This design was run with modified .lib files in place of the original ASAP7 PDK's. Gate delays, capacitances and power were changed (see the excerpt below), so these are not the results of the original ASAP7. The PDK's .lef, .gds and wire RC files are unchanged.

--- src/rtl/ctrl_pkg.sv ---
// Shared control-bundle definitions for the ID-stage control unit and its pipeline consumer.
// Bundle widths, field bit positions, ALUOp encodings and unpack helpers.
package ctrl_pkg;

   localparam int WB_W  = 2;
   localparam int MEM_W = 3;
   localparam int EX_W  = 4;

   localparam int WB_REGWRITE  = 1;
   localparam int WB_MEMTOREG  = 0;

   localparam int MEM_MEMREAD  = 2;
   localparam int MEM_MEMWRITE = 1;
   localparam int MEM_BRANCH   = 0;

   localparam int EX_REGDST    = 3;
   localparam int EX_ALUOP_HI  = 2;
   localparam int EX_ALUOP_LO  = 1;
   localparam int EX_ALUSRC    = 0;

   typedef enum logic [1:0] {
      ALU_ADD   = 2'b00,
      ALU_SUB   = 2'b01,
      ALU_FUNCT = 2'b10
   } alu_op_e;

   typedef struct packed {
      logic reg_write;
      logic mem_to_reg;
   } wb_ctrl_t;

   typedef struct packed {
      logic mem_read;
      logic mem_write;
      logic branch;
   } mem_ctrl_t;

   typedef struct packed {
      logic    reg_dst;
      alu_op_e alu_op;
      logic    alu_src;
   } ex_ctrl_t;

   function automatic wb_ctrl_t unpack_wb(input logic [WB_W-1:0] b);
      wb_ctrl_t c;
      c.reg_write  = b[WB_REGWRITE];
      c.mem_to_reg = b[WB_MEMTOREG];
      return c;
   endfunction

   function automatic mem_ctrl_t unpack_mem(input logic [MEM_W-1:0] b);
      mem_ctrl_t c;
      c.mem_read  = b[MEM_MEMREAD];
      c.mem_write = b[MEM_MEMWRITE];
      c.branch    = b[MEM_BRANCH];
      return c;
   endfunction

   // Reserved ALUOp code 11 is carried bit-for-bit; decode downstream decides its meaning.
   function automatic ex_ctrl_t unpack_ex(input logic [EX_W-1:0] b);
      ex_ctrl_t c;
      c.reg_dst = b[EX_REGDST];
      c.alu_op  = alu_op_e'(b[EX_ALUOP_HI:EX_ALUOP_LO]);
      c.alu_src = b[EX_ALUSRC];
      return c;
   endfunction

endpackage

--- src/rtl/ctrl_stage_reg.sv ---
// One pipeline boundary: a payload register plus valid bit.
// Reset and bubble both load an all-zero, invalid entry.
module ctrl_stage_reg #(
   parameter int W = 8
) (
   input  logic         clk,
   input  logic         rst,
   input  logic         bubble,
   input  logic         valid_d,
   input  logic [W-1:0] d,
   output logic         valid,
   output logic [W-1:0] q
);

   // NOTE: payload is cleared along with valid so a bubble drives no stale fields downstream.
   always_ff @(posedge clk) begin
      if (rst || bubble) begin
         valid <= 1'b0;
         q     <= '0;
      end else begin
         valid <= valid_d;
         q     <= d;
      end
   end

endmodule

--- src/rtl/ctrl_pipe_stager.sv ---
// Carries packed control bundles through ID/EX, EX/MEM and MEM/WB, unpacks them per stage,
// and produces the load-use stall and the MEM-stage branch resolution / flush.
module ctrl_pipe_stager
   import ctrl_pkg::*;
#(
   parameter int REG_W = 5
) (
   input  logic             clk,
   input  logic             rst,
   input  logic             id_valid,
   input  logic [WB_W-1:0]  id_wb,
   input  logic [MEM_W-1:0] id_mem,
   input  logic [EX_W-1:0]  id_ex,
   input  logic [REG_W-1:0] id_rs,
   input  logic [REG_W-1:0] id_rt,
   input  logic [REG_W-1:0] id_rd,
   input  logic             ex_zero,
   output logic             stall,
   output logic             flush,
   output logic             ex_reg_dst,
   output logic             ex_alu_src,
   output logic [1:0]       ex_alu_op,
   output logic             mem_read,
   output logic             mem_write,
   output logic             pc_src,
   output logic             wb_reg_write,
   output logic             wb_mem_to_reg,
   output logic [REG_W-1:0] wb_dest
);

   localparam int EX_PW  = WB_W + MEM_W + EX_W + 2 * REG_W;
   localparam int MEM_PW = WB_W + MEM_W + REG_W + 1;
   localparam int WB_PW  = WB_W + REG_W;

   logic              ex_valid;
   logic [EX_PW-1:0]  ex_q;
   logic [WB_W-1:0]   ex_wb_b;
   logic [MEM_W-1:0]  ex_mem_b;
   logic [EX_W-1:0]   ex_ex_b;
   logic [REG_W-1:0]  ex_rt;
   logic [REG_W-1:0]  ex_rd;
   logic [REG_W-1:0]  ex_dest;
   ex_ctrl_t          ex_c;

   logic              mem_valid;
   logic [MEM_PW-1:0] mem_q;
   logic [WB_W-1:0]   mem_wb_b;
   logic [MEM_W-1:0]  mem_mem_b;
   logic [REG_W-1:0]  mem_dest;
   logic              mem_zero;
   mem_ctrl_t         mem_c;

   logic              wb_valid;
   logic [WB_PW-1:0]  wb_q;
   logic [WB_W-1:0]   wb_wb_b;
   logic [REG_W-1:0]  wb_dest_q;
   wb_ctrl_t          wb_c;

   logic              hazard;
   logic              ex_bubble;
   logic              mem_bubble;
   logic              wb_bubble;

   assign {ex_wb_b, ex_mem_b, ex_ex_b, ex_rt, ex_rd} = ex_q;
   assign {mem_wb_b, mem_mem_b, mem_dest, mem_zero}  = mem_q;
   assign {wb_wb_b, wb_dest_q}                       = wb_q;

   assign ex_c  = unpack_ex(ex_ex_b);
   assign mem_c = unpack_mem(mem_mem_b);
   assign wb_c  = unpack_wb(wb_wb_b);

   assign ex_dest = ex_c.reg_dst ? ex_rd : ex_rt;

   // Branch resolves from MEM registers only, so flush never depends on ID-side inputs.
   assign pc_src = mem_valid & mem_c.branch & mem_zero;
   assign flush  = pc_src;

   assign hazard = ex_valid & ex_mem_b[MEM_MEMREAD] & id_valid & (ex_rt != '0) &
                   ((ex_rt == id_rs) | (ex_rt == id_rt));
   // A taken branch kills the load anyway, so the dependent needs no stall.
   assign stall  = hazard & ~pc_src;

   assign ex_bubble  = pc_src | stall | ~id_valid;
   assign mem_bubble = pc_src | ~ex_valid;
   assign wb_bubble  = ~mem_valid;

   ctrl_stage_reg #(.W(EX_PW)) u_ex_reg (
      .clk     (clk),
      .rst     (rst),
      .bubble  (ex_bubble),
      .valid_d (id_valid),
      .d       ({id_wb, id_mem, id_ex, id_rt, id_rd}),
      .valid   (ex_valid),
      .q       (ex_q)
   );

   ctrl_stage_reg #(.W(MEM_PW)) u_mem_reg (
      .clk     (clk),
      .rst     (rst),
      .bubble  (mem_bubble),
      .valid_d (ex_valid),
      .d       ({ex_wb_b, ex_mem_b, ex_dest, ex_zero}),
      .valid   (mem_valid),
      .q       (mem_q)
   );

   // On a flush WB still takes the branch itself; its RegWrite is 0 so it retires harmlessly.
   ctrl_stage_reg #(.W(WB_PW)) u_wb_reg (
      .clk     (clk),
      .rst     (rst),
      .bubble  (wb_bubble),
      .valid_d (mem_valid),
      .d       ({mem_wb_b, mem_dest}),
      .valid   (wb_valid),
      .q       (wb_q)
   );

   assign ex_reg_dst    = ex_valid & ex_c.reg_dst;
   assign ex_alu_src    = ex_valid & ex_c.alu_src;
   assign ex_alu_op     = {2{ex_valid}} & ex_c.alu_op;

   assign mem_read      = mem_valid & mem_c.mem_read;
   assign mem_write     = mem_valid & mem_c.mem_write;

   assign wb_reg_write  = wb_valid & wb_c.reg_write;
   assign wb_mem_to_reg = wb_valid & wb_c.mem_to_reg;
   assign wb_dest       = {REG_W{wb_valid}} & wb_dest_q;

   // Conflicting encodings are passed through; this only flags them in simulation.
   rw_conflict_a: assert property (@(posedge clk) disable iff (rst)
      ex_valid |-> !(ex_mem_b[MEM_MEMREAD] && ex_mem_b[MEM_MEMWRITE]))
      else $warning("ctrl_pipe_stager: MemRead and MemWrite both set in EX");

endmodule

--- config.mk ---
export PLATFORM = asap7
export DESIGN_NAME = ctrl_pipe_stager
export DESIGN_NICKNAME = d
export VERILOG_FILES = /design/src/rtl/ctrl_pkg.sv /design/src/rtl/ctrl_stage_reg.sv /design/src/rtl/ctrl_pipe_stager.sv
export SDC_FILE = /design/constraint.sdc
export NUM_CORES = 1
export LEC_CHECK = 0
export ABC_CLOCK_PERIOD_IN_PS = 590
export BUFFER_PORTS_ARGS = -buffer_cell BUFx2_ASAP7_75t_R
export CAP_MARGIN = 20
export CORE_MARGIN = 2
export CORE_UTILIZATION = 55
export CORNER = WC
export CTS_BUF_LIST = BUFx4_ASAP7_75t_R BUFx8_ASAP7_75t_R
export CTS_CLUSTER_DIAMETER = 10
export DETAILED_ROUTE_END_ITERATION = 10
export GPL_TIMING_DRIVEN = 0
export PLACE_DENSITY = 0.82
export SLEW_MARGIN = 10
export SYNTH_ARGS = -nofsm -noshare
export SYNTH_HDL_FRONTEND = slang
export SYNTH_SLANG_ARGS = --single-unit
export WC_NLDM_LIB_FILES = /design/modified/asap7sc7p5t_AO_RVT_SS_nldm_211120.lib /design/modified/asap7sc7p5t_INVBUF_RVT_SS_nldm_220122.lib /design/modified/asap7sc7p5t_OA_RVT_SS_nldm_211120.lib /design/modified/asap7sc7p5t_SIMPLE_RVT_SS_nldm_211120.lib /design/modified/asap7sc7p5t_SEQ_RVT_SS_nldm_220123.lib
--- constraint.sdc ---
# times in ps, capacitances in fF
create_clock -name clk -period 590 [get_ports clk]
set_input_delay 59 -clock clk [delete_from_list [all_inputs] [get_ports clk]]
set_output_delay 59 -clock clk [all_outputs]
set_load 10 [all_outputs]
--- asap7_excerpts/config.mk ---
# Excerpt of asap7/config.mk
# A value set with ?= is a default, which the design's own settings replace.
export DONT_USE_CELLS          = *x1p*_ASAP7* *xp*_ASAP7*
export DONT_USE_CELLS          += SDF* ICG*
export MIN_ROUTING_LAYER       ?= M2
export MIN_CLK_ROUTING_LAYER   ?= M4
export MAX_ROUTING_LAYER       ?= M7
--- asap7_excerpts/tech.lef ---
# Excerpt of asap7/lef/asap7_tech_1x_201209.lef
LAYER M1
  TYPE ROUTING ;
  DIRECTION VERTICAL ;
  PITCH 0.036 ;
  WIDTH 0.018 ;
END M1
LAYER M2
  TYPE ROUTING ;
  DIRECTION HORIZONTAL ;
  WIDTH 0.018 ;
  PITCH 0.045 0.036 ;
END M2
LAYER M3
  TYPE ROUTING ;
  DIRECTION VERTICAL ;
  PITCH 0.036 ;
  WIDTH 0.018 ;
END M3
LAYER M4
  TYPE ROUTING ;
  DIRECTION HORIZONTAL ;
  PITCH 0.048 ;
  WIDTH 0.024 ;
END M4
LAYER M5
  TYPE ROUTING ;
  DIRECTION VERTICAL ;
  PITCH 0.048 ;
  WIDTH 0.024 ;
END M5
LAYER M6
  TYPE ROUTING ;
  DIRECTION HORIZONTAL ;
  PITCH 0.064 ;
  WIDTH 0.032 ;
END M6
LAYER M7
  TYPE ROUTING ;
  DIRECTION VERTICAL ;
  PITCH 0.064 ;
  WIDTH 0.032 ;
  TYPE ROUTING ;
  DIRECTION VERTICAL ;
END M7
# Excerpt of asap7/lef/asap7sc7p5t_28_R_1x_220121a.lef
SITE asap7sc7p5t
  CLASS CORE ;
  SIZE 0.054 BY 0.270 ;
END asap7sc7p5t
--- asap7_excerpts/setRC.tcl ---
# Excerpt of asap7/setRC.tcl
# kohm/um and fF/um, for estimates until the routed wires are extracted.
set_layer_rc -layer M2 -resistance 4.62311E-02 -capacitance 1.84542E-01
set_layer_rc -layer M3 -resistance 3.63251E-02 -capacitance 1.53955E-01
set_layer_rc -layer M4 -resistance 2.03083E-02 -capacitance 1.89434E-01
set_layer_rc -layer M5 -resistance 1.93005E-02 -capacitance 1.71593E-01
set_layer_rc -layer M6 -resistance 1.18619E-02 -capacitance 1.76146E-01
set_layer_rc -layer M7 -resistance 1.25311E-02 -capacitance 1.47030E-01
set_wire_rc -signal -resistance 3.23151E-02 -capacitance 1.73323E-01
set_wire_rc -clock -resistance 5.13971E-02 -capacitance 1.44549E-01
--- asap7_excerpts/modified/cells.lib ---
/* modified .lib (not the original values) */
/* Excerpt of the modified library that the flow read. Cells: for some kinds of gate, the type with
   the most instances after synthesis of the first run. Some cells of the worst setup path after
   synthesis of the first run are included. Some of that path's arcs have their delay table, with
   only the index points near the path's slews and loads. Where several tables fit an arc's edges,
   the slowest sets its delay; tables that set no delay on this path are left out. The other tables
   are samples, cut to their first index points. Units and nominal conditions, the same in each
   file, are given once. Everything else is left out. */
/* /design/modified/asap7sc7p5t_AO_RVT_SS_nldm_211120.lib (modified) */
library (asap7sc7p5t_AO_RVT_SS_nldm_211120) {
  delay_model : table_lookup;
  capacitive_load_unit (1,ff);
  leakage_power_unit : "1pW";
  time_unit : "1ps";
  voltage_unit : "1V";
  nom_voltage : 0.63;
  lu_table_template (delay_template_7x7_x1) {
    variable_1 : input_net_transition;
    variable_2 : total_output_net_capacitance;
  }
  cell (AO21x2_ASAP7_75t_R) {
    area : 0.10206;
    leakage_power () {
      value : 3560.66;
    }
    pin (Y) {
      direction : output;
      function : "(A1 * A2) + (B)";
      max_capacitance : 92.16;
      timing () {
        related_pin : "B";
        timing_sense : positive_unate;
        timing_type : combinational;
        when : "(!A1 * A2)";
        cell_fall (delay_template_7x7_x1) {
          index_1 ("20, 40");
          index_2 ("1.44, 2.88");
          values ( \
            "44.1964, 49.7949", \
            "49.393, 54.9691" \
          );
        }
      }
    }
    pin (A1) {
      direction : input;
      capacitance : 0.489205;
    }
    pin (A2) {
      direction : input;
      capacitance : 0.503202;
    }
    pin (B) {
      direction : input;
      capacitance : 0.503774;
    }
  }
}
/* /design/modified/asap7sc7p5t_INVBUF_RVT_SS_nldm_220122.lib (modified) */
library (asap7sc7p5t_INVBUF_RVT_SS_nldm_211120) {
  lu_table_template (delay_template_7x7_x1) {
    variable_1 : input_net_transition;
    variable_2 : total_output_net_capacitance;
  }
  cell (BUFx3_ASAP7_75t_R) {
    area : 0.08748;
    leakage_power () {
      value : 6195.18;
    }
    pin (Y) {
      direction : output;
      function : "A";
      max_capacitance : 92.16;
    }
    pin (A) {
      direction : input;
      capacitance : 0.476043;
    }
  }
  cell (BUFx6f_ASAP7_75t_R) {
    area : 0.1458;
    pin (Y) {
      direction : output;
      function : "A";
      max_capacitance : 184.32;
      timing () {
        related_pin : "A";
        timing_sense : positive_unate;
        timing_type : combinational;
        cell_fall (delay_template_7x7_x1) {
          index_1 ("20, 40");
          index_2 ("2.88, 5.76, 11.52");
          values ( \
            "36.8745, 41.2064, 48.4328", \
            "45.6817, 50.0431, 57.2316" \
          );
        }
      }
    }
    pin (A) {
      direction : input;
      capacitance : 0.906584;
    }
  }
  cell (INVx1_ASAP7_75t_R) {
    area : 0.04374;
    leakage_power () {
      value : 1902.26;
    }
    pin (Y) {
      direction : output;
      function : "!A";
      max_capacitance : 46.08;
      timing () {
        related_pin : "A";
        timing_sense : negative_unate;
        timing_type : combinational;
        cell_rise (delay_template_7x7_x1) {
          index_1 ("5, 10, 20");
          index_2 ("5.76, 11.52, 23.04");
          values ( \
            "39.7755, 74.3698, 143.548", \
            "41.4546, 76.0348, 145.203", \
            "44.8412, 79.4166, 148.629" \
          );
        }
      }
    }
    pin (A) {
      direction : input;
      capacitance : 0.480376;
    }
  }
  cell (INVx3_ASAP7_75t_R) {
    area : 0.0729;
    pin (Y) {
      direction : output;
      function : "!A";
      max_capacitance : 92.16;
      timing () {
        related_pin : "A";
        timing_sense : negative_unate;
        timing_type : combinational;
        cell_fall (delay_template_7x7_x1) {
          index_1 ("20, 40, 80");
          index_2 ("5.76, 11.52");
          values ( \
            "18.1553, 26.9195", \
            "24.6517, 34.1604", \
            "33.8529, 46.9362" \
          );
        }
      }
    }
    pin (A) {
      direction : input;
      capacitance : 1.363;
    }
  }
}
/* /design/modified/asap7sc7p5t_OA_RVT_SS_nldm_211120.lib (modified) */
library (asap7sc7p5t_OA_RVT_SS_nldm_211120) {
  lu_table_template (delay_template_7x7_x1) {
    variable_1 : input_net_transition;
    variable_2 : total_output_net_capacitance;
  }
  cell (OA211x2_ASAP7_75t_R) {
    area : 0.11664;
    leakage_power () {
      value : 3501.76;
    }
    pin (Y) {
      direction : output;
      function : "(A1 * B * C) + (A2 * B * C)";
      max_capacitance : 92.16;
      timing () {
        related_pin : "A1";
        timing_sense : positive_unate;
        timing_type : combinational;
        cell_rise (delay_template_7x7_x1) {
          index_1 ("5, 10");
          index_2 ("1.44, 2.88, 5.76");
          values ( \
            "52.2108, 61.2146, 76.2863", \
            "54.1255, 63.1073, 78.1971" \
          );
        }
      }
    }
    pin (A1) {
      direction : input;
      capacitance : 0.380115;
    }
    pin (A2) {
      direction : input;
      capacitance : 0.404379;
    }
    pin (B) {
      direction : input;
      capacitance : 0.306551;
    }
    pin (C) {
      direction : input;
      capacitance : 0.315131;
    }
  }
}
/* /design/modified/asap7sc7p5t_SIMPLE_RVT_SS_nldm_211120.lib (modified) */
library (asap7sc7p5t_SIMPLE_RVT_SS_nldm_211120) {
  lu_table_template (delay_template_7x7_x1) {
    variable_1 : input_net_transition;
    variable_2 : total_output_net_capacitance;
  }
  power_lut_template (power_template_7x7_x1) {
    variable_1 : input_transition_time;
    variable_2 : total_output_net_capacitance;
  }
  cell (AND4x1_ASAP7_75t_R) {
    area : 0.10206;
    leakage_power () {
      value : 2130.44;
    }
    pin (Y) {
      direction : output;
      function : "(A * B * C * D)";
      max_capacitance : 46.08;
      timing () {
        related_pin : "A";
        timing_sense : positive_unate;
        timing_type : combinational;
        cell_rise (delay_template_7x7_x1) {
          index_1 ("5, 10");
          index_2 ("0.72, 1.44, 2.88");
          values ( \
            "36.8317, 42.9554, 53.347", \
            "37.8079, 43.9097, 54.2238" \
          );
        }
      }
      internal_power () {
        related_pin : "D";
        rise_power (power_template_7x7_x1) {
          index_1 ("5, 10");
          index_2 ("0.72, 1.44, 2.88");
          values ( \
            "0.0852062, 0.0875644, 0.0906338", \
            "0.0832842, 0.0854202, 0.0885407" \
          );
        }
      }
    }
    pin (A) {
      direction : input;
      capacitance : 0.459041;
    }
    pin (B) {
      direction : input;
      capacitance : 0.424081;
    }
    pin (C) {
      direction : input;
      capacitance : 0.421066;
    }
    pin (D) {
      direction : input;
      capacitance : 0.436979;
    }
  }
  cell (NAND2x1_ASAP7_75t_R) {
    area : 0.08748;
    leakage_power () {
      value : 1754.23;
    }
    pin (Y) {
      direction : output;
      function : "(!A) + (!B)";
      max_capacitance : 46.08;
      timing () {
        related_pin : "A";
        timing_sense : negative_unate;
        timing_type : combinational;
        cell_rise (delay_template_7x7_x1) {
          index_1 ("5, 10, 20");
          index_2 ("0.72, 1.44");
          values ( \
            "17.3606, 22.8654", \
            "19.2676, 24.8196", \
            "23.3705, 28.8889" \
          );
        }
      }
    }
    pin (A) {
      direction : input;
      capacitance : 0.749168;
    }
    pin (B) {
      direction : input;
      capacitance : 0.7488;
    }
  }
  cell (NOR2x1_ASAP7_75t_R) {
    area : 0.08748;
    leakage_power () {
      value : 2015.27;
    }
    pin (Y) {
      direction : output;
      function : "(!A * !B)";
      max_capacitance : 46.08;
      timing () {
        related_pin : "A";
        timing_sense : negative_unate;
        timing_type : combinational;
        cell_rise (delay_template_7x7_x1) {
          index_1 ("5, 10, 20");
          index_2 ("0.72, 1.44");
          values ( \
            "20.6382, 27.5203", \
            "23.0537, 29.9869", \
            "27.2353, 34.2203" \
          );
        }
      }
      internal_power () {
        related_pin : "B";
        rise_power (power_template_7x7_x1) {
          index_1 ("5, 10");
          index_2 ("0.72, 1.44");
          values ( \
            "0.128925, 0.130802", \
            "0.125469, 0.127719" \
          );
        }
      }
    }
    pin (A) {
      direction : input;
      capacitance : 0.959009;
    }
    pin (B) {
      direction : input;
      capacitance : 0.974767;
    }
  }
  cell (OR3x2_ASAP7_75t_R) {
    area : 0.10206;
    pin (Y) {
      direction : output;
      function : "(A) + (B) + (C)";
      max_capacitance : 92.16;
      timing () {
        related_pin : "B";
        timing_sense : positive_unate;
        timing_type : combinational;
        cell_rise (delay_template_7x7_x1) {
          index_1 ("20, 40, 80, 160");
          index_2 ("1.44, 2.88");
          values ( \
            "36.8295, 43.5694", \
            "45.5885, 52.3552", \
            "58.0461, 65.0394", \
            "74.9575, 82.3135" \
          );
        }
      }
    }
    pin (A) {
      direction : input;
      capacitance : 0.445289;
    }
    pin (B) {
      direction : input;
      capacitance : 0.412096;
    }
    pin (C) {
      direction : input;
      capacitance : 0.43602;
    }
  }
  cell (OR5x1_ASAP7_75t_R) {
    area : 0.11664;
    leakage_power () {
      value : 2260.96;
    }
    pin (Y) {
      direction : output;
      function : "(A) + (B) + (C) + (D) + (E)";
      max_capacitance : 46.08;
      timing () {
        related_pin : "D";
        timing_sense : positive_unate;
        timing_type : combinational;
        cell_fall (delay_template_7x7_x1) {
          index_1 ("20, 40");
          index_2 ("0.72, 1.44");
          values ( \
            "95.134, 104.416", \
            "99.4462, 108.72" \
          );
        }
      }
    }
    pin (A) {
      direction : input;
      capacitance : 0.391277;
    }
    pin (B) {
      direction : input;
      capacitance : 0.352139;
    }
    pin (C) {
      direction : input;
      capacitance : 0.350887;
    }
    pin (D) {
      direction : input;
      capacitance : 0.351924;
    }
    pin (E) {
      direction : input;
      capacitance : 0.382053;
    }
  }
  cell (XNOR2x2_ASAP7_75t_R) {
    area : 0.16038;
    leakage_power () {
      value : 9118.29;
    }
    pin (Y) {
      direction : output;
      function : "(A * B) + (!A * !B)";
      max_capacitance : 92.16;
      timing () {
        related_pin : "A";
        timing_sense : positive_unate;
        timing_type : combinational;
        when : "B";
        cell_rise (delay_template_7x7_x1) {
          index_1 ("5, 10, 20");
          index_2 ("1.44, 2.88");
          values ( \
            "32.5482, 38.5549", \
            "33.8989, 39.9078", \
            "36.5612, 42.5591" \
          );
        }
      }
    }
    pin (A) {
      direction : input;
      capacitance : 0.784906;
    }
    pin (B) {
      direction : input;
      capacitance : 0.747148;
    }
  }
}
/* /design/modified/asap7sc7p5t_SEQ_RVT_SS_nldm_220123.lib (modified) */
library (asap7sc7p5t_SEQ_RVT_SS_nldm_220123) {
  lu_table_template (delay_template_7x7) {
    variable_1 : input_net_transition;
    variable_2 : total_output_net_capacitance;
  }
  power_lut_template (passive_power_template_7x1) {
    variable_1 : input_transition_time;
  }
  cell (DFFHQNx1_ASAP7_75t_R) {
    area : 0.2916;
    leakage_power () {
      value : 4281.61;
    }
    pin (QN) {
      direction : output;
      function : "IQN";
      max_capacitance : 46.08;
      timing () {
        related_pin : "CLK";
        timing_sense : non_unate;
        timing_type : rising_edge;
        cell_rise (delay_template_7x7) {
          index_1 ("5, 10");
          index_2 ("1.44, 2.88");
          values ( \
            "95.6684, 111.309", \
            "97.9206, 113.568" \
          );
        }
      }
    }
    pin (CLK) {
      direction : input;
      capacitance : 0.361777;
      internal_power () {
        when : "(!D * !QN)";
        fall_power (passive_power_template_7x1) {
          index_1 ("5, 10, 20");
          values ( \
            "0.361042, 0.359359, 0.356082" \
          );
        }
      }
    }
    pin (D) {
      direction : input;
      capacitance : 0.425028;
    }
    ff (IQN,IQNN) {
      clocked_on : "CLK";
      next_state : "!D";
    }
  }
}
# results with the modified .lib
======== The excerpt's cells in the synthesized netlist of the first run ========
cells by type
  cell type        count  area of all instances (µm²)
  DFFHQNx1         40     11.664
  NOR2x1           25     2.187
  AND4x1           19     1.939
  BUFx3            18     1.575
  XNOR2x2          10     1.604
  INVx1            9      0.394
  BUFx6f           8      1.166
  OA211x2          5      0.583
  NAND2x1          5      0.437
  OR5x1            3      0.350
  OR3x2            2      0.204
  AO21x2           1      0.102
  INVx3            1      0.073
  other types (6)  16     1.298
  all cells        162    23.576

======== Cell delays on the worst setup path before layout of the first run ========
OpenSTA, ideal clock, no wires.
start of the path
  kind .................................... register to output
  clock arrival at the launching flip-flop .. 0.0 ps
arcs
  cell type  pins     edge in and out  input transition (ps)  load capacitance (fF)  arc delay (ps)  output arrival (ps)
  DFFHQNx1   CLK->QN  rise->rise       0.0                    2.65                   106.5           106.5
  OR3x2      B->Y     rise->rise       69.6                   2.18                   58.4            164.9
  INVx3      A->Y     rise->fall       29.5                   11.20                  29.9            194.7
  OR5x1      D->Y     fall->fall       39.1                   0.50                   96.5            291.2
  AO21x2     B->Y     fall->fall       31.2                   2.22                   50.1            341.3
  BUFx6f     A->Y     fall->fall       23.0                   4.20                   40.2            381.5
  INVx1      A->Y     fall->rise       18.6                   10.00                  69.8            451.3
end of the path
  arrival time ............................ 451.3 ps
  data required time ...................... 531.0 ps
  path slack .............................. 79.7 ps

# results with the modified .lib
==> results of run 1 <==
[layout by cell type (no fill, tap or decap)]
| cell type | n |
|---|---|
| AND3x1 | 1 |
| AO21x2 | 1 |
| OR5x1 | 3 |
| BUFx6f | 8 |
| AND2x2 | 2 |
| BUFx4 | 5 |
| BUFx3 | 28 |
| NAND2x1 | 5 |
| INVx1 | 9 |
| INVx3 | 4 |
| OR3x2 | 2 |
| OR2x2 | 1 |
| XNOR2x2 | 10 |
| BUFx2 | 53 |
| OA211x2 | 5 |
| INVx5 | 1 |
| AND4x1 | 19 |
| DFFHQNx1 | 40 |
| AND5x1 | 1 |
| NOR2x1 | 25 |
[how the worst max path moves through the flow]
stage | cells after the start | start | to | slack (ps)
detailed placement | 7 | u_mem_reg.valid | stall | 61
global placement | 7 | u_mem_reg.valid | stall | 65
finish | 5 | u_ex_reg.q[7] | stall | 15
global route | 5 | u_ex_reg.q[7] | stall | 2
CTS | 5 | u_ex_reg.q[7] | stall | 1
floorplan | 6 | u_mem_reg.valid | stall | 80
[flip-flops by register name, summed over array words and instances (netlist names)]
signal           cells
u_wb_reg.q           7
u_ex_reg.valid       1
u_wb_reg.valid       1
u_ex_reg.q          19
u_mem_reg.q         11
u_mem_reg.valid      1
[worst max-delay path, cell delays in order, from the launching register on]
cell and delay [ps]:
DFFHQNx1 135, XNOR2x2 68, OR5x1 95, AO21x2 53, INVx1 18, BUFx6f 45
[repair_timing]
action                     in CTS  in global routing
hold buffers                    1                  0
gates resized for setup         3                  0
hold endpoints to repair        1                  0
setup buffers                   4                  6
pin swaps                       2                  2
setup endpoints to repair       1                  1
[stage by stage]
step           cell area (µm²)  total power [mW]  setup WS (ps)  hold WS, ps  instances
3_5_place_dp             28.05           0.06747          61.23        97.43        251
4_1_cts                  29.13           0.09889          1.363        4.586        263
2_1_floorplan            23.58           0.06366          79.67        64.45        162
3_3_place_gp             28.05           0.06719          65.07        96.90        251
6_report                 29.66           0.09870          15.19        5.741        269
5_1_grt                  29.66            0.1016          1.905        1.920        269
[kinds of logic (layout without fill, tap and decap cells)]
| family | Yosys count | in the layout | synth area share (%) |
|---|---|---|---|
| AOI/OAI and AO/OA | 6 | 6 | 2.907 |
| xor gates and xnor gates | 10 | 10 | 6.803 |
| buffers and inverters | 47 | 108 | 17.13 |
| DFF | 40 | 40 | 49.47 |
| and+or+nand+nor | 59 | 59 | 23.69 |
[routing by layer]
layer | vias to the layer above | track usage, % | wire (µm)
M7 | - | 0 | 0
M6 | 0 | 0 | 0
M5 | 0 | 2.422 | 32
M4 | 26 | 2.717 | 33
M3 | 66 | 9.395 | 198
M2 | 710 | 6.733 | 126
M1 | 622 | - | -
[cell type report]
type / count / area [µm²]
tap: 46 / 1.341
sequential: 40 / 11.66
clock inverter: 3 / 0.2187
fill: 188 / 10.59
multi-input combinational: 75 / 7.873
inverter: 11 / 0.5686
timing repair buffer: 54 / 4.155
clock buffer: 5 / 0.5103
buffer: 35 / 3.324
[power by group through the flow]
stage | Clock (mW) | Combinational [mW] | Sequential [mW]
2_1_floorplan | 0 | 0.00908 | 0.0546
3_3_place_gp | 0 | 0.0125 | 0.0547
3_5_place_dp | 0 | 0.0127 | 0.0548
4_1_cts | 0.0330 | 0.0133 | 0.0525
5_1_grt | 0.0351 | 0.0139 | 0.0526
6_report | 0.0328 | 0.0133 | 0.0525
==> flow_metrics.py, run 1 <==
metrics = {
    "clocking": {
        "clockBufferDepth": 2,
        "cts_htree_levels": 2,
        "clk_pin_slew_ps": 41,
        "ctsRootBufferMaster": "BUFx4",
        "cts_num_sinks": 40,
        "cts_tree": "done",
        "numCtsBuffers": 5,
        "clk_latency_ps": 101,
    },
    "yosys": {
        "yosys-top-cells-area": "DFFHQNx1, NOR2x1, AND4x1",
        "async_reset_ff_share_pct": 0,
        "netlist_instances": 162,
        "synthFlopType": "DFFHQNx1",
        "yosysWarnings": 1,
        "syn_avg_cell_area_um2": 0.1455,
        "synth_top_area_cell": "DFFHQNx1",
        "syn_area_um2": 23.58,
        "synth_top_area_share_pct": 49.47,
        "synth_cell_types": 19,
        "ys_seq_area_share_pct": 49.47,
        "ys_seq_elements": 40,
        "synth_nets": 190,
        "yosysMostFrequentCell": "DFFHQNx1",
        "synth_common_cells": "DFFHQNx1, NOR2x1, AND4x1, BUFx3",
    },
    "route": {
        "num_vias": 1424,
        "avgRoutedWirePerCell_um": 1.454,
        "dr.pass1.iters": 2,
        "wl_um": 391,
        "drc": 0,
        "ant_nets": 0,
        "vias_per_cell": 5.294,
        "drtIter0Drc": 36,
    },
    "flow_run": {
        "cap_viol_max_count": 0,
    },
    "cells_and_area": {
        "drive_above_1_share_pct": 53.81,
        "n_antenna_cell": 0,
        "nets": 250,
        "area_growth_pct": 25.79,
        "finish.utilization_pct": 73.70,
    },
    "placed_design": {
        "io_buffers": 43,
        "hpwl_um": 322.3,
        "globalplace.congestion": 0.4921,
    },
    "worst_setup_path": {
        "r2r.worst_path.cells": 7,
        "r2r_start": "u_ex_reg.q[7]",
        "cp.arrival_ps": 516,
        "worstSetupStartpointType": "flip-flop",
        "rr_endpoint": "u_ex_reg.q[9]",
        "cp_max_fo": 5,
        "crit_type": "flip-flop to primary output",
        "reg2reg_slack_ps": 100,
        "required_ps": 531,
        "end_kind": "primary output",
    },
    "floorplan": {
        "fp-row-count": 23,
        "dieArea_um2": 111.2,
        "die_y_um": 10.55,
        "io_pins": 44,
        "die_x_um": 10.55,
        "core_area_um2": 40.24,
        "start_util_pct": 58.59,
    },
    "worst_hold_path": {
        "holdPathStages": 3,
        "min_from": "id_mem[1]",
        "worst_hold_path_type": "input port to flip-flop",
        "min_to": "u_ex_reg.q[15]",
    },
    "global_routing": {
        "grt_pass1_vias": 1432,
        "grt_use_total_pct": 4.354,
        "grt_start_max_net_pins": 14,
        "overflow": 0,
        "grt_pass1_wl_um": 619,
    },
    "sta": {
        "hold_viol_final": 0,
        "drv_slew": 0,
        "skew_ps": 6.033,
        "max_freq_ghz": 1.740,
        "finalSetupViolations": 0,
        "slew_headroom_pct": 66.39,
        "rsz0062_at_grt": "false",
        "period_needed_ps": 574.8,
        "finalCritPeriodShare_pct": 97.42,
        "tightest_slew_ps": 107.6,
        "finalSetupTns_ps": 0,
    },
    "power": {
        "comb_power_share_pct": 13.5,
        "p_leak_nw": 780.4,
        "switchingPower_mw": 0.02206,
        "p_seq_share_pct": 53.2,
        "clock_power_share_pct": 33.2,
        "internal-power_mw": 0.07586,
        "ir_worst_vdd_mv": 1.551,
        "p_sw_share_pct": 22.35,
        "power_density_mw_per_mm2": 3328,
    },
    "status": {
        "status": "complete, no violations",
    },
}
Power figures use the tool's default switching activity.
==> run 2, diff against run 1 <==
--- a/config.mk
+++ b/config.mk
@@ -5,17 +5,18 @@
 export SDC_FILE = /design/constraint.sdc
 export NUM_CORES = 1
 export LEC_CHECK = 0
+export ABC_AREA = 1
 export ABC_CLOCK_PERIOD_IN_PS = 590
 export BUFFER_PORTS_ARGS = -buffer_cell BUFx2_ASAP7_75t_R
 export CAP_MARGIN = 20
-export CORE_MARGIN = 2
-export CORE_UTILIZATION = 55
+export CORE_MARGIN = 1
+export CORE_UTILIZATION = 56
 export CORNER = WC
 export CTS_BUF_LIST = BUFx4_ASAP7_75t_R BUFx8_ASAP7_75t_R
 export CTS_CLUSTER_DIAMETER = 10
 export DETAILED_ROUTE_END_ITERATION = 10
 export GPL_TIMING_DRIVEN = 0
-export PLACE_DENSITY = 0.82
+export PLACE_DENSITY = 0.83
 export SLEW_MARGIN = 10
 export SYNTH_ARGS = -nofsm -noshare
 export SYNTH_HDL_FRONTEND = slang
# results with the modified .lib
==> flow_metrics.py, run 2 <==
metrics = {
    "cells_and_area": {
        "n_antenna_cell": 0,
        "largest_reg_flops": 19,
        "regMostFlops": "u_ex_reg.q",
        "nFillCells": 189,
        "drive_above_1_share_pct": 45.70,
        "final_area_um2": 32.56,
        "layout_commonest_cell": "BUFx2",
        "multi_input_area_um2": 10.45,
        "final_cell_mix": "BUFx2, INVx1, DFFHQNx1",
        "seqCellArea_um2": 11.66,
        "nets": 284,
        "area_growth_pct": 30.28,
        "reg_top3": "u_ex_reg.q (19), u_mem_reg.q (11), u_wb_reg.q (7)",
    },
    "yosys": {
        "ys_seq_elements": 40,
        "yosys-top-cells-area": "DFFHQNx1, AOI211x1, INVx1",
        "async_reset_ff_share_pct": 0,
        "syn_avg_cell_area_um2": 0.1396,
        "syn_area_um2": 24.99,
        "netlist_instances": 179,
        "yosysMostFrequentCell": "INVx1",
        "synth_top_area_share_pct": 46.67,
        "synth_common_cells": "INVx1, DFFHQNx1, AOI211x1, NOR2x1, AND2x2",
        "ys_seq_area_share_pct": 46.67,
        "synth_top_area_cell": "DFFHQNx1",
        "synthFlopType": "DFFHQNx1",
        "synth_cell_types": 18,
        "yosysWarnings": 1,
        "synth_nets": 207,
    },
    "global_routing": {
        "overflow": 0,
        "grt_pass1_vias": 1663,
        "grt_pass1_wl_um": 648,
        "grt_start_max_net_pins": 12,
        "grt_use_total_pct": 6.766,
    },
    "power": {
        "switchingPower_mw": 0.02256,
        "p_sw_share_pct": 20.73,
        "comb_power_share_pct": 15.1,
        "ir_worst_vdd_mv": 1.264,
        "p_seq_share_pct": 48.2,
        "power_density_mw_per_mm2": 3343,
        "internal-power_mw": 0.08555,
        "p_leak_nw": 723.8,
        "clock_power_share_pct": 36.6,
    },
    "worst_setup_path": {
        "required_ps": 531,
        "reg2reg_slack_ps": 169,
        "crit_family": "flip-flops",
        "critPathMaxStageDelay_ps": 127,
        "worstSetupStartpointType": "flip-flop",
        "worstPathCellList": "XOR2x2, AND3x1, NAND2x1, NAND2x2, BUFx6f, AND2x2, BUFx4f",
        "cp_num_buf_inv": 2,
        "slowest_stage": "DFFHQNx1",
        "cp_max_fo": 6,
        "end_kind": "primary output",
        "cp.arrival_ps": 503,
        "crit_type": "flip-flop to primary output",
    },
    "route": {
        "ant_nets": 0,
        "vias_per_cell": 5.293,
        "num_vias": 1609,
        "drtIter0Drc": 16,
        "dr.pass1.iters": 2,
        "drc": 0,
        "wl_um": 377,
        "avgRoutedWirePerCell_um": 1.240,
    },
    "sta": {
        "hold_viol_final": 0,
        "period_needed_ps": 562.0,
        "max_freq_ghz": 1.779,
        "rsz0062_at_grt": "false",
        "drv_slew": 0,
        "finalCritPeriodShare_pct": 95.26,
        "finalSetupTns_ps": 0,
        "finalSetupViolations": 0,
        "tightest_slew_ps": 106.2,
        "slew_headroom_pct": 66.82,
        "skew_ps": 5.635,
    },
    "floorplan": {
        "fp-row-count": 24,
        "dieArea_um2": 75.34,
        "die_y_um": 8.680,
        "core_area_um2": 43.04,
        "die_x_um": 8.680,
        "start_util_pct": 58.06,
        "io_pins": 44,
    },
    "clocking": {
        "cts_tree": "done",
        "numCtsBuffers": 5,
        "clockBufferDepth": 2,
        "cts_htree_levels": 2,
        "ctsRootBufferMaster": "BUFx4",
        "cts_num_sinks": 40,
        "clk_pin_slew_ps": 38,
        "clk_latency_ps": 99,
    },
    "worst_hold_path": {
        "worst_hold_path_type": "input port to flip-flop",
    },
    "placed_design": {
        "io_buffers": 43,
        "hpwl_um": 278.5,
        "globalplace.congestion": 0.4859,
        "placed_area_um2": 29.52,
    },
    "flow_run": {
        "cap_viol_max_count": 0,
    },
    "status": {
        "status": "complete, no violations",
    },
}
## run 2: changes by cell type after synthesis, sizes merged, moves of 7 or more
cell,change
NOR2,-7
AND2,+14
AOI211,+19
INV,+30
AND4,-19
AND3,+11
BUF,-25
XOR2,+10
XNOR2,-10
## run 2: final timing paths
| kind | start | end | depth (start not counted) |
|---|---|---|---|
| min | rst | u_wb_reg.q[5] | 3 |
| max reg2reg | u_ex_reg.q[9] | u_ex_reg.q[9] | 6 |
| max | u_ex_reg.q[6] | stall | 7 |
| min reg2reg | u_mem_reg.q[9] | u_wb_reg.q[5] | 2 |
## run 2: cell type report
type | instances | area share (%)
Sequential cell | 40 | 35.83
Multi-Input combinational cell | 87 | 32.11
Timing Repair Buffer | 71 | 16.39
Inverter | 41 | 5.508
Tap cell | 48 | 4.299
Buffer | 10 | 3.224
Clock buffer | 7 | 2.642
## run 2: cell families after synthesis
kind of cell | count (synthesis) | synth area share (%)
flip-flops | 40 | 46.67
buffers and inverters | 52 | 11.73
AO/OA/AOI/OAI | 25 | 15.52
XOR/XNOR | 10 | 6.418
AND/OR/NAND/NOR | 52 | 19.66
## run 2: repair_timing
item                                    in CTS  in global routing
hold endpoints to repair                    20                  0
hold buffers                                20                  0
gates resized for setup                      2                  2
endpoints found under the setup margin       1                  1
setup buffers                                4                  4
## run 2: power by group through the flow
stage / Clock, mW / Sequential [mW] / Combinational, mW
3_3_place_gp: 0 / 0.0547 / 0.0131
4_1_cts: 0.0402 / 0.0525 / 0.0158
5_1_grt: 0.0422 / 0.0525 / 0.0173
3_5_place_dp: 0 / 0.0547 / 0.0133
6_report: 0.0399 / 0.0525 / 0.0165
2_1_floorplan: 0 / 0.0545 / 0.00944
## run 2: tightest hold or removal path, stage by stage
cell	delay, ps
BUFx2	26
INVx1	26
AND3x1	31
## run 2: stage by stage
step	setup WS (ps)	hold slack [ps]	utilization, %	total power, mW	std cells
2_1_floorplan	96.97	60.97	-	0.06399	179
3_3_place_gp	85.62	93.00	68.60	0.06777	270
3_5_place_dp	85.49	93.65	68.60	0.06796	270
4_1_cts	0.2752	8.977	74.90	0.1086	301
5_1_grt	10.86	6.263	75.64	0.1121	304
6_report	27.98	11.86	75.64	0.1088	304
## run 2: per-layer routing
metal	wire [µm]	track usage, %	up-vias
M4	25	3.025	32
M3	194	14.18	78
M1	-	-	696
M5	34	4.242	0
M6	0	0	0
M2	123	11.69	803
M7	0	0	-
==> run 3, diff against run 2 <==
--- a/config.mk
+++ b/config.mk
@@ -10,13 +10,13 @@
 export BUFFER_PORTS_ARGS = -buffer_cell BUFx2_ASAP7_75t_R
 export CAP_MARGIN = 20
 export CORE_MARGIN = 1
-export CORE_UTILIZATION = 56
+export CORE_UTILIZATION = 55
 export CORNER = WC
 export CTS_BUF_LIST = BUFx4_ASAP7_75t_R BUFx8_ASAP7_75t_R
 export CTS_CLUSTER_DIAMETER = 10
 export DETAILED_ROUTE_END_ITERATION = 10
 export GPL_TIMING_DRIVEN = 0
-export PLACE_DENSITY = 0.83
+export PLACE_DENSITY = 0.82
 export SLEW_MARGIN = 10
 export SYNTH_ARGS = -nofsm -noshare
 export SYNTH_HDL_FRONTEND = slang
# results with the modified .lib
==> flow_metrics.py, run 3 (synthesis results as in run 2) <==
metrics = {
    "global_routing": {
        "overflow": 0,
        "grt_pass1_vias": 1625,
        "grt_start_max_net_pins": 13,
        "grt_pass1_wl_um": 612,
        "grt_use_total_pct": 6.132,
    },
    "clocking": {
        "cts_htree_levels": 2,
        "numCtsBuffers": 5,
        "cts_num_sinks": 40,
        "clk_pin_slew_ps": 39,
        "cts_tree": "done",
        "ctsRootBufferMaster": "BUFx4",
        "clk_latency_ps": 99,
        "clockBufferDepth": 2,
    },
    "route": {
        "dr.pass1.iters": 2,
        "num_vias": 1521,
        "wl_m2_um": 114,
        "drc": 0,
        "vias_per_cell": 5.053,
        "wl_um": 345,
        "ant_nets": 0,
        "wl_m4_um": 29,
        "drtIter0Drc": 8,
        "dr_wl_m3_um": 172,
        "avgRoutedWirePerCell_um": 1.146,
    },
    "cells_and_area": {
        "regMostFlops": "u_ex_reg.q",
        "layout_commonest_cell": "BUFx2",
        "drive_above_1_share_pct": 44.66,
        "area_growth_pct": 28.30,
        "final_cell_mix": "BUFx2, INVx1, DFFHQNx1",
        "nets": 280,
        "largest_reg_flops": 19,
        "reg_top3": "u_ex_reg.q (19), u_mem_reg.q (11), u_wb_reg.q (7)",
        "n_antenna_cell": 0,
    },
    "sta": {
        "max_freq_ghz": 1.761,
        "rsz0062_at_grt": "false",
        "finalSetupViolations": 0,
        "tightest_slew_ps": 105.0,
        "finalSetupTns_ps": 0,
        "finalCritPeriodShare_pct": 96.24,
        "drv_slew": 0,
        "skew_ps": 5.420,
        "period_needed_ps": 567.8,
        "hold_viol_final": 0,
        "slew_headroom_pct": 67.19,
    },
    "power": {
        "power_density_mw_per_mm2": 3176,
        "total_power_mw": 0.1018,
        "ir_worst_vdd_mv": 0.8816,
        "p_leak_nw": 697.0,
    },
    "floorplan": {
        "start_util_pct": 57.59,
        "core_area_um2": 43.39,
        "io_pins": 44,
        "die_y_um": 8.740,
        "dieArea_um2": 76.39,
        "fp-row-count": 24,
        "die_x_um": 8.740,
    },
    "status": {
        "status": "complete, no violations",
    },
    "worst_setup_path": {
        "cp_max_fo": 4,
        "required_ps": 531,
        "crit_type": "flip-flop to primary output",
        "worst_setup_path_startpoint": "u_ex_reg.q[9]",
        "end_kind": "primary output",
        "cp.arrival_ps": 509,
        "r2r_start": "u_ex_reg.q[5]",
        "worstSetupStartpointType": "flip-flop",
        "r2r.worst_path.cells": 7,
    },
    "placed_design": {
        "globalplace.congestion": 0.4877,
        "hpwl_um": 268.5,
        "io_buffers": 43,
    },
    "flow_run": {
        "cap_viol_max_count": 0,
    },
    "worst_hold_path": {
        "holdPathStages": 3,
        "min_from": "rst",
        "worst_hold_path_type": "input port to flip-flop",
    },
}
==> run 3: path summary, 6_finish.rpt <==
kind	end	slack [ps]
setup / recovery	stall	22
setup reg to reg	u_ex_reg.q[16]	163
hold reg to reg	u_wb_reg.q[6]	92
hold / removal	u_wb_reg.q[5]	9
==> run 3: timing repair <==
item,CTS,global route
endpoints found under the hold margin,20,0
hold buffers,20,0
gates cloned,0,0
setup buffers,3,0
setup endpoints to repair,1,1
resized for setup,2,1
==> run 3: metal layers <==
metal / part of all wire (%) / track usage [%]
M7: 0 / 0
M6: 0 / 0
M5: 8.1 / 3.760
M4: 8.4 / 2.842
M3: 50 / 12.85
M2: 33 / 10.61
==> run 3: critical path, stage by stage (launching register included) <==
cell	delay [ps]
DFFHQNx1	129
XOR2x2	63
AND3x1	33
NAND2x1	18
NAND2x1	41
BUFx6f	46
AND2x2	27
BUFx4f	49
==> run 3: final cells by class <==
type | count | area (µm²)
buffer | 11 | 1.166
fill | 207 | 11.33
timing repair buffer | 66 | 4.899
clock buffer | 6 | 0.6124
multi-input combinational | 87 | 10.40
sequential | 40 | 11.66
tap | 48 | 1.400
clock inverter | 2 | 0.1312
inverter | 41 | 1.793
==> run 3: where the power goes <==
part | internal, mW | total, mW | switching (mW)
clock network | 0.0176 | 0.0337 | 0.0160
registers | 0.0514 | 0.0525 | 0.000891
logic | 0.00904 | 0.0156 | 0.00607
==> run 3: stage by stage <==
stage	area (µm²)	utilization, %	hold slack, ps	setup slack (ps)	instances
after global routing	32.06	73.89	8.715	4.148	301
final	32.06	73.89	9.415	22.19	301
after CTS	32.03	73.82	8.134	14.69	301
after floorplan	24.99	-	60.97	96.97	179
after detailed placement	29.52	68.04	93.78	85.53	270
after global placement	29.52	68.04	92.90	85.68	270
